--- src/rtl/response_router_pkg.sv ---
// response_router_pkg: shared widths, response record and the saturating drop-count helper.
// RESP_PORT_SEL_BIT is the in_id bit that picks the destination port (0 = port 1, 1 = port 2).
package response_router_pkg;
  localparam int DATA_WIDTH = 16;
  localparam int ID_WIDTH = 8;
  localparam int RESP_PORT_SEL_BIT = ID_WIDTH - 1;
  localparam int RESP_WIDTH = DATA_WIDTH + ID_WIDTH;
  localparam logic [7:0] DROP_CNT_MAX = 8'hff;
  typedef struct packed {
    logic [DATA_WIDTH-1:0] data;
    logic [ID_WIDTH-1:0] id;
  } resp_t;
  function automatic logic [7:0] sat_inc(input logic [7:0] v);
    return v == DROP_CNT_MAX ? v : v + 8'd1;
  endfunction
endpackage

--- src/rtl/resp_fifo.sv ---
// resp_fifo: power-of-two deep FIFO with occupancy count; a push while full is taken only alongside a pop.
// Pointers wrap naturally because DEPTH is a power of two.
module resp_fifo #(
  parameter int DEPTH = 4,
  parameter int WIDTH = 8
) (
  input  logic                   clk,
  input  logic                   reset,
  input  logic                   push,
  input  logic                   pop,
  input  logic [WIDTH-1:0]       wdata,
  output logic [WIDTH-1:0]       rdata,
  output logic                   full,
  output logic                   empty,
  output logic [$clog2(DEPTH):0] count
);
  localparam int AW = $clog2(DEPTH);
  localparam int CW = AW + 1;
  logic [WIDTH-1:0] mem_q [DEPTH];
  logic [WIDTH-1:0] mem_d [DEPTH];
  logic [AW-1:0] rd_ptr_q, rd_ptr_d, wr_ptr_q, wr_ptr_d;
  logic [CW-1:0] count_q, count_d;
  logic do_push, do_pop;
  assign empty = count_q == '0;
  assign full = count_q == CW'(DEPTH);
  assign count = count_q;
  assign rdata = mem_q[rd_ptr_q];
  always_comb begin
    do_pop = pop && !empty;
    do_push = push && (!full || do_pop);
    mem_d = mem_q;
    if (do_push) mem_d[wr_ptr_q] = wdata;
    wr_ptr_d = do_push ? wr_ptr_q + AW'(1) : wr_ptr_q;
    rd_ptr_d = do_pop ? rd_ptr_q + AW'(1) : rd_ptr_q;
    count_d = count_q + CW'(do_push) - CW'(do_pop);
  end
  always_ff @(posedge clk or posedge reset) begin
    if (reset) begin
      mem_q <= '{default: '0};
      rd_ptr_q <= '0;
      wr_ptr_q <= '0;
      count_q <= '0;
    end else begin
      mem_q <= mem_d;
      rd_ptr_q <= rd_ptr_d;
      wr_ptr_q <= wr_ptr_d;
      count_q <= count_d;
    end
  end
endmodule

--- src/rtl/response_router.sv ---
// response_router: steers responses by in_id MSB into two stallable output FIFOs, dropping pushes into a full, non-popping FIFO.
// Optional saturating drop_count port and counter are built only when RESP_DROP_CNT_EN is defined.
module response_router
  import response_router_pkg::*;
#(
  parameter int FIFO_DEPTH = 4
) (
  input  logic                  clk,
  input  logic                  reset,
  input  logic [DATA_WIDTH-1:0] in_data,
  input  logic [ID_WIDTH-1:0]   in_id,
  input  logic                  in_valid,
  output logic                  out_almost_full,
  output logic [DATA_WIDTH-1:0] out_data_1,
  output logic [ID_WIDTH-1:0]   out_id_1,
  output logic                  out_valid_1,
  input  logic                  in_stall_1,
  output logic [DATA_WIDTH-1:0] out_data_2,
  output logic [ID_WIDTH-1:0]   out_id_2,
  output logic                  out_valid_2,
  input  logic                  in_stall_2
`ifdef RESP_DROP_CNT_EN
  ,
  output logic [7:0]            drop_count
`endif
);
  localparam int CW = $clog2(FIFO_DEPTH) + 1;
  logic sel_2, push_1, push_2, pop_1, pop_2, full_1, full_2, empty_1, empty_2;
  logic [CW-1:0] count_1, count_2;
  resp_t wr, rd_1, rd_2;
  always_comb begin
    wr = '{data: in_data, id: in_id};
    sel_2 = in_id[RESP_PORT_SEL_BIT];
    pop_1 = !empty_1 && !in_stall_1;
    pop_2 = !empty_2 && !in_stall_2;
    push_1 = in_valid && !sel_2 && (!full_1 || pop_1);
    push_2 = in_valid && sel_2 && (!full_2 || pop_2);
  end
  resp_fifo #(.DEPTH(FIFO_DEPTH), .WIDTH(RESP_WIDTH)) u_fifo_1 (
    .clk(clk), .reset(reset), .push(push_1), .pop(pop_1), .wdata(wr), .rdata(rd_1),
    .full(full_1), .empty(empty_1), .count(count_1)
  );
  resp_fifo #(.DEPTH(FIFO_DEPTH), .WIDTH(RESP_WIDTH)) u_fifo_2 (
    .clk(clk), .reset(reset), .push(push_2), .pop(pop_2), .wdata(wr), .rdata(rd_2),
    .full(full_2), .empty(empty_2), .count(count_2)
  );
  assign out_valid_1 = !empty_1;
  assign out_data_1 = rd_1.data;
  assign out_id_1 = rd_1.id;
  assign out_valid_2 = !empty_2;
  assign out_data_2 = rd_2.data;
  assign out_id_2 = rd_2.id;
  assign out_almost_full = count_1 >= CW'(FIFO_DEPTH - 1) || count_2 >= CW'(FIFO_DEPTH - 1);
`ifdef RESP_DROP_CNT_EN
  logic drop;
  logic [7:0] drop_cnt_q, drop_cnt_d;
  assign drop_count = drop_cnt_q;
  always_comb begin
    drop = in_valid && (sel_2 ? full_2 && !pop_2 : full_1 && !pop_1);
    drop_cnt_d = drop ? sat_inc(drop_cnt_q) : drop_cnt_q;
  end
  always_ff @(posedge clk or posedge reset) begin
    if (reset) drop_cnt_q <= '0;
    else drop_cnt_q <= drop_cnt_d;
  end
`endif
endmodule

--- config.mk ---
export PLATFORM = asap7
export DESIGN_NAME = response_router
export DESIGN_NICKNAME = d
export VERILOG_FILES = /design/src/rtl/response_router_pkg.sv /design/src/rtl/resp_fifo.sv /design/src/rtl/response_router.sv
export SDC_FILE = /design/constraint.sdc
export NUM_CORES = 1
export LEC_CHECK = 0
export BUFFER_PORTS_ARGS = -buffer_cell BUFx4_ASAP7_75t_R
export CORE_MARGIN = 2
export CORE_UTILIZATION = 61
export CORNER = WC
export CTS_CLUSTER_DIAMETER = 40
export DETAILED_ROUTE_END_ITERATION = 6
export GPL_TIMING_DRIVEN = 0
export PLACE_DENSITY = 0.82
export SYNTH_ARGS = -nofsm -noshare
export SYNTH_HDL_FRONTEND = slang
export SYNTH_SLANG_ARGS = --single-unit
--- constraint.sdc ---
# times in ps, capacitances in fF
create_clock -name clk -period 1460 [get_ports clk]
set_clock_uncertainty 15 [all_clocks]
set_input_delay 73 -clock clk [delete_from_list [all_inputs] [get_ports clk]]
set_output_delay 73 -clock clk [all_outputs]
set_load 2 [all_outputs]
# ---- Yosys cells after proc, flatten, opt, wreduce, memory -nomap -nowiden
# Cells that the tools add are included.
dict set report word_totals {
  regBits 206
  inputBits 29
  out_inout_bits 51
}
dict set report classes {
  magnitude_cmp 8
  addsub 8
  bitwise 4
  mux 12
  n_eq_ne 2
  reduce_logical 26
}
# cell n
set op_table {}
lappend op_table {{96-bit bitwise mux} 2}
lappend op_table {{24-bit two-way mux} 6}
lappend op_table {{24-bit binary-select mux with 2-bit select} 2}
lappend op_table {{24-bit demux with 2-bit select} 2}
lappend op_table {{3-bit greater-or-equal comparator (second input constant)} 4}
lappend op_table {{1-bit logical AND} 12}
lappend op_table {{2-bit NOT with 3-bit output} 4}
lappend op_table {{2-bit by 1-bit adder with 2-bit output (second input constant)} 4}
lappend op_table {{1-bit logical NOT} 7}
lappend op_table {{3-bit by 1-bit adder with 3-bit output} 2}
lappend op_table {{3-bit equality test (second input constant)} 2}
lappend op_table {{3-bit by 2-bit greater-or-equal comparator with 1-bit output (second input constant)} 2}
lappend op_table {{3-bit logical NOT} 2}
lappend op_table {{3-bit by 1-bit < comparator with 1-bit output (second input constant)} 2}
lappend op_table {{3-bit by 1-bit subtractor with 3-bit output} 2}
lappend op_table {{1-bit logical OR} 5}

# ---- Longest topological paths before layout
dict set report logic_depth {
  word_depth 8
  mapped_depth 9
  depth_no_buf 7
}

# ---- Modules after synthesis
# Synthesis repeated with hierarchy kept, for this count alone.
dict set report hier_totals {
  cells_unflattened 1093
  hier_area_um2 158.208
}
# mod cells_each area_per_inst_um2 n_inst seq_area_each_um2
set modules_own_cells {}
lappend modules_own_cells {resp_fifo 540 78.470 2 39.045}
lappend modules_own_cells {response_router 13 1.268 1 0.000}

# ---- Least setup slack after synthesis
# OpenSTA, ideal clock, no wires.
dict set report synth_timing {
  path_kind {reg2reg}
  startpoint {register u_fifo_1.count_q[1] (netlist: u_fifo_1.count[1])}
  endpoint {register u_fifo_1.count_q[2] (netlist: u_fifo_1.count[2])}
  n_path_buf 2
  required_ps 1410.6
  arrival_ps 460.0
  period_less_slack_ps 509.4
  path_slack_ps 950.6
  setup_ps 34.4
  stages_incl_launch_ff 9
  cell_sequence {DFFASRHQNx1 AND4x1 BUFx3 BUFx4f NOR3x1 AND2x2 FAx1 XNOR2x2 XNOR2x2}
}
dict set report synth_between {
  elab_chain_cells 8
  elab_cells_between_ends 12
  cone_classes {add/sub: 2; eq/ne: 1; reduce/logical: 9}
}
# item line
set synth_lines {}
lappend synth_lines {{from (decl)} resp_fifo.sv:22} ;# logic [CW-1:0] count_q, count_d;
lappend synth_lines {{from (signal assigned)} resp_fifo.sv:47} ;# count_q <= count_d;
lappend synth_lines {{3-bit logical NOT} resp_fifo.sv:24} ;# assign empty = count_q == '0;
lappend synth_lines {{1-bit logical NOT} {resp_fifo.sv:29, response_router.sv:34}}
lappend synth_lines {{1-bit logical AND} response_router.sv:34} ;# pop_1 = !empty_1 && !in_stall_1;
lappend synth_lines {{1-bit logical OR / 1-bit logical AND (equally long branches)} {response_router.sv:36, resp_fifo.sv:29}}
lappend synth_lines {{1-bit logical AND / 1-bit logical OR (equally long branches)} {response_router.sv:36, resp_fifo.sv:30}}
lappend synth_lines {{1-bit logical AND} resp_fifo.sv:30} ;# do_push = push && (!full || do_pop);
lappend synth_lines {{3-bit by 1-bit adder with 3-bit output} resp_fifo.sv:35} ;# count_d = count_q + CW'(do_push) - CW'(do_pop);
lappend synth_lines {{3-bit by 1-bit subtractor with 3-bit output *} resp_fifo.sv:35}
lappend synth_lines {{named net u_fifo_1.count_d[2]} resp_fifo.sv:22}
# Mark *: on every way through the listed nets, which the timed path passes. The rest lies on a longest branch.
# A chain may end at the register's enable or synchronous reset.

# ---- Final worst setup path
dict set report layout_timing {
  startpoint {register u_fifo_2.rd_ptr_q[1]}
  endpoint {output out_data_2[2]}
}
dict set report layout_between {
  elab_chain_cells 4
}
# item line
set layout_lines {}
lappend layout_lines {{from (decl)} resp_fifo.sv:21} ;# logic [AW-1:0] rd_ptr_q, rd_ptr_d, wr_ptr_q, wr_ptr_d;
lappend layout_lines {{from (signal assigned)} resp_fifo.sv:45} ;# rd_ptr_q <= rd_ptr_d;
lappend layout_lines {{2-bit NOT with 3-bit output (implied by the code)} resp_fifo.sv:27} ;# assign rdata = mem_q[rd_ptr_q];
lappend layout_lines {{24-bit binary-select mux with 2-bit select} resp_fifo.sv:27}
lappend layout_lines {{24-bit two-way mux (implied by the code) (2 in a row)} resp_fifo.sv:27}
lappend layout_lines {{to (decl)} response_router.sv:18} ;# output logic [DATA_WIDTH-1:0] out_data_2,
# No other way between the ends. The select of a mux whose other input is x is not followed.

==> run metrics <==
gr ovfl total 0; CTS Buf Count 26; DP Cell Count 1579; Avg Synthesized Cell Area 0.137 sq um; cell leakage power approximately 1800 nW; die footprint around 410 sq um; status finished clean; r2r startpoint u_fifo_1.count[2]; worst reg-to-reg setup slack about 900 ps; First-pass DRT Iterations 4; worst-path maximum fanout 10; Reg area 78.1 sq um; total number of vias 12116; peak supply drop 2.28 mV; Placed Area 183 sq um; crit-path cells INVx1 > BUFx2 > OA211x2 > AO21x1 > BUFx4; global-route usage over all layers 11.0%; Setup WS post-layout 801 ps; drt initial violations 276; crit path capture type output port; row count 59; CTS sink count 206; first-pass GRT wire length slightly below 6000 um; GPL Wtd Cong around 0.58; synthesized flop and latch total about 200; Worst EP required 1372 ps; DRC viols 0; Synth Warn # 1; Routed WL per cell 2.28 um; cell count of the worst reg-to-reg path 9; Setup-failing EPs final 0; layout overhead on the synthesized area 19.9%; Hold Path Class in -> async; Worst path slowest cell DFFASRHQNx1; Final Max Slew Viols 0; DP Worst Slack 921 ps; Final nets ~1600; boundary pin count 80; Relative slew margins between 50% and 60%; vias per cell 7.23; max-cap violations 0; Buffers on Ports ~80; WP buf/inv 3; die width 20.2 um; via count of the first global-routing pass 10974; Period Utilization, post-route 45.2%; Post-Layout Cell Count 1675; unrepaired setup endpoints after global routing false; starting density of the core 62.5%; gate count after technology mapping 1173; largest net degree at the start of global routing 41; Root Driver BUFx4; FF-to-FF End u_fifo_1.count[2]; Core ar. 257 sq um; CP Class reg -> out; synth unique cells 30; H-tree Lvls 1; critical path arrival 571 ps; slew of the pin with the lowest slew margin 134 ps; Worst path max stage delay 133 ps; Final TNS setup 0 ps; Seq/Total Area, Yosys 48.6%; clk buf depth 3; Worst-Skew Late Latency 143 ps; DPL Wire Length 2680 um; Multi-input gate area 66.0 sq um; critical path startpoint category register; Die Span Y 20.2 um; Top delay family on crit path buffers and inverters; filler instances 1311; CTS tree built; synthesized cell area between 150 and 200 sq um; pwr dens 4150 nW/um^2; fin area 193 sq um; antenna fix cells 0; Period minus WS final 659 ps; CTS clk-pin slew, worst paths 23 ps; ANT nets after route 0; share of layout cells above drive strength 1 35.8%; Total Wirelength 3820 um; Achievable Freq 1520 MHz; Hold Fails Final Rpt 0
==> tightest hold or removal path, stage by stage <==
cell	delay [ps]
BUFx2	23
BUFx4	37
BUFx2	32
INVx4	43
==> per-layer routing <==
metal / wire, um / GRT usage (%)
M2: 1180 / 25.2
M6: 0 / 0
M4: 585 / 2.83
M3: 1930 / 23.4
M5: 127 / 2.38
M7: 0 / 0
==> report_power, final <==
group	switching (W)	internal [W]
registers	0.0000377	0.000236
logic	0.000193	0.000226
clock network	0.0000451	0.0000598
==> state kept, by name, indices dropped and copies added, names as in the netlist <==
| name | count |
|---|---|
| u_fifo_1.mem_q | 96 |
| u_fifo_2.mem_q | 96 |
| u_fifo_1.count | 3 |
| u_fifo_2.count | 3 |
| u_fifo_1.rd_ptr_q | 2 |
| u_fifo_1.wr_ptr_q | 2 |
| u_fifo_2.rd_ptr_q | 2 |
| u_fifo_2.wr_ptr_q | 2 |
==> area by class of cell <==
class                           count  area share [%]
Buffer                             91            3.94
Clock buffer                       42            3.13
Clock inverter                      1          0.0378
Inverter                          206            4.70
Multi-Input combinational cell    669            34.3
Sequential cell                   206            40.5
Tap cell                          118            1.78
Tie cell                          206            4.67
Timing Repair Buffer              136            6.97
==> Yosys cell counts, drive strengths merged <==
master / number / area, sq um
OR2: 26 / 2.27
XNOR2: 8 / 1.28
NOR2: 57 / 5.10
XOR2: 3 / 0.481
AO31: 1 / 0.233
OR3: 99 / 8.66
BUF: 91 / 7.60
OA31: 1 / 0.219
OA211: 49 / 5.72
OR4: 72 / 7.35
AO21: 95 / 8.31
FA: 2 / 0.408
OAI21: 4 / 0.467
OA21: 187 / 19.1
DFFASRHQN: 206 / 78.1
AND4: 2 / 0.204
AND2: 4 / 0.350
INV: 206 / 9.03
TIEHI: 1 / 0.0437
NAND2: 53 / 4.69
NOR3: 4 / 1.04
AND3: 2 / 0.175
==> how the worst max path moves through the flow <==
stage                     slack (ps)            endpoint                  from  depth (start not counted)
after CTS                        812       out_data_2[1]  u_fifo_2.rd_ptr_q[1]                          5
after detailed placement         921   u_fifo_1.count[2]     u_fifo_1.count[2]                          9
after floorplan                  376   u_fifo_1.count[0]                 reset                          1
after global routing             793       out_data_2[1]  u_fifo_2.rd_ptr_q[1]                          5
after global placement            77  u_fifo_2.mem_q[66]                 reset                          2
final                            801       out_data_2[2]  u_fifo_2.rd_ptr_q[1]                          5
==> metrics by stage <==
stage	utilization (%)	power (W)	hold slack (ps)
after CTS	74.9	0.000798	0.720
final	75.0	0.000799	4.34
after global placement	70.4	0.000688	67.6
after global routing	75.0	0.000826	2.41
after floorplan	-	0.000590	64.5
after detailed placement	71.1	0.000691	68.1
==> placed cells by master (no fill, tap or decap), types with 3 or more instances in the layout <==
cell type and n:
OR4x1 72, NAND2x1 52, AO21x1 95, TIEHIx1 206
AND2x2 4, INVx1 204, NOR2x1 55, BUFx2 125
OR3x1 99, BUFx16f 5, NOR3x2 3, XOR2x2 3
BUFx8 27, OAI21x1 4, BUFx3 21, OA211x2 49
DFFASRHQNx1 206, BUFx6f 4, OA21x2 187, XNOR2x2 8
BUFx4 81, OR2x2 26, BUFx4f 4
==> logic make-up (layout without fill, tap and decap cells) <==
kind of cell,after synthesis,in the layout,synth area share (%)
buffers and inverters,297,476,10.3
flip-flops,206,206,48.6
XOR/XNOR,11,11,1.10
other,1,206,0.0272
AO/OA/AOI/OAI,337,337,21.2
adder cells (fa/ha/maj),2,2,0.254
AND/OR/NAND/NOR,319,319,18.6
==> what timing repair did <==
item / 4_1_cts / 5_1_grt
hold endpoints to repair: 71 / 1
setup buffers: 0 / 0
resized for setup: 0 / 0
hold buffers: 52 / 1
No activity file was read; power rests on OpenSTA's default activity.
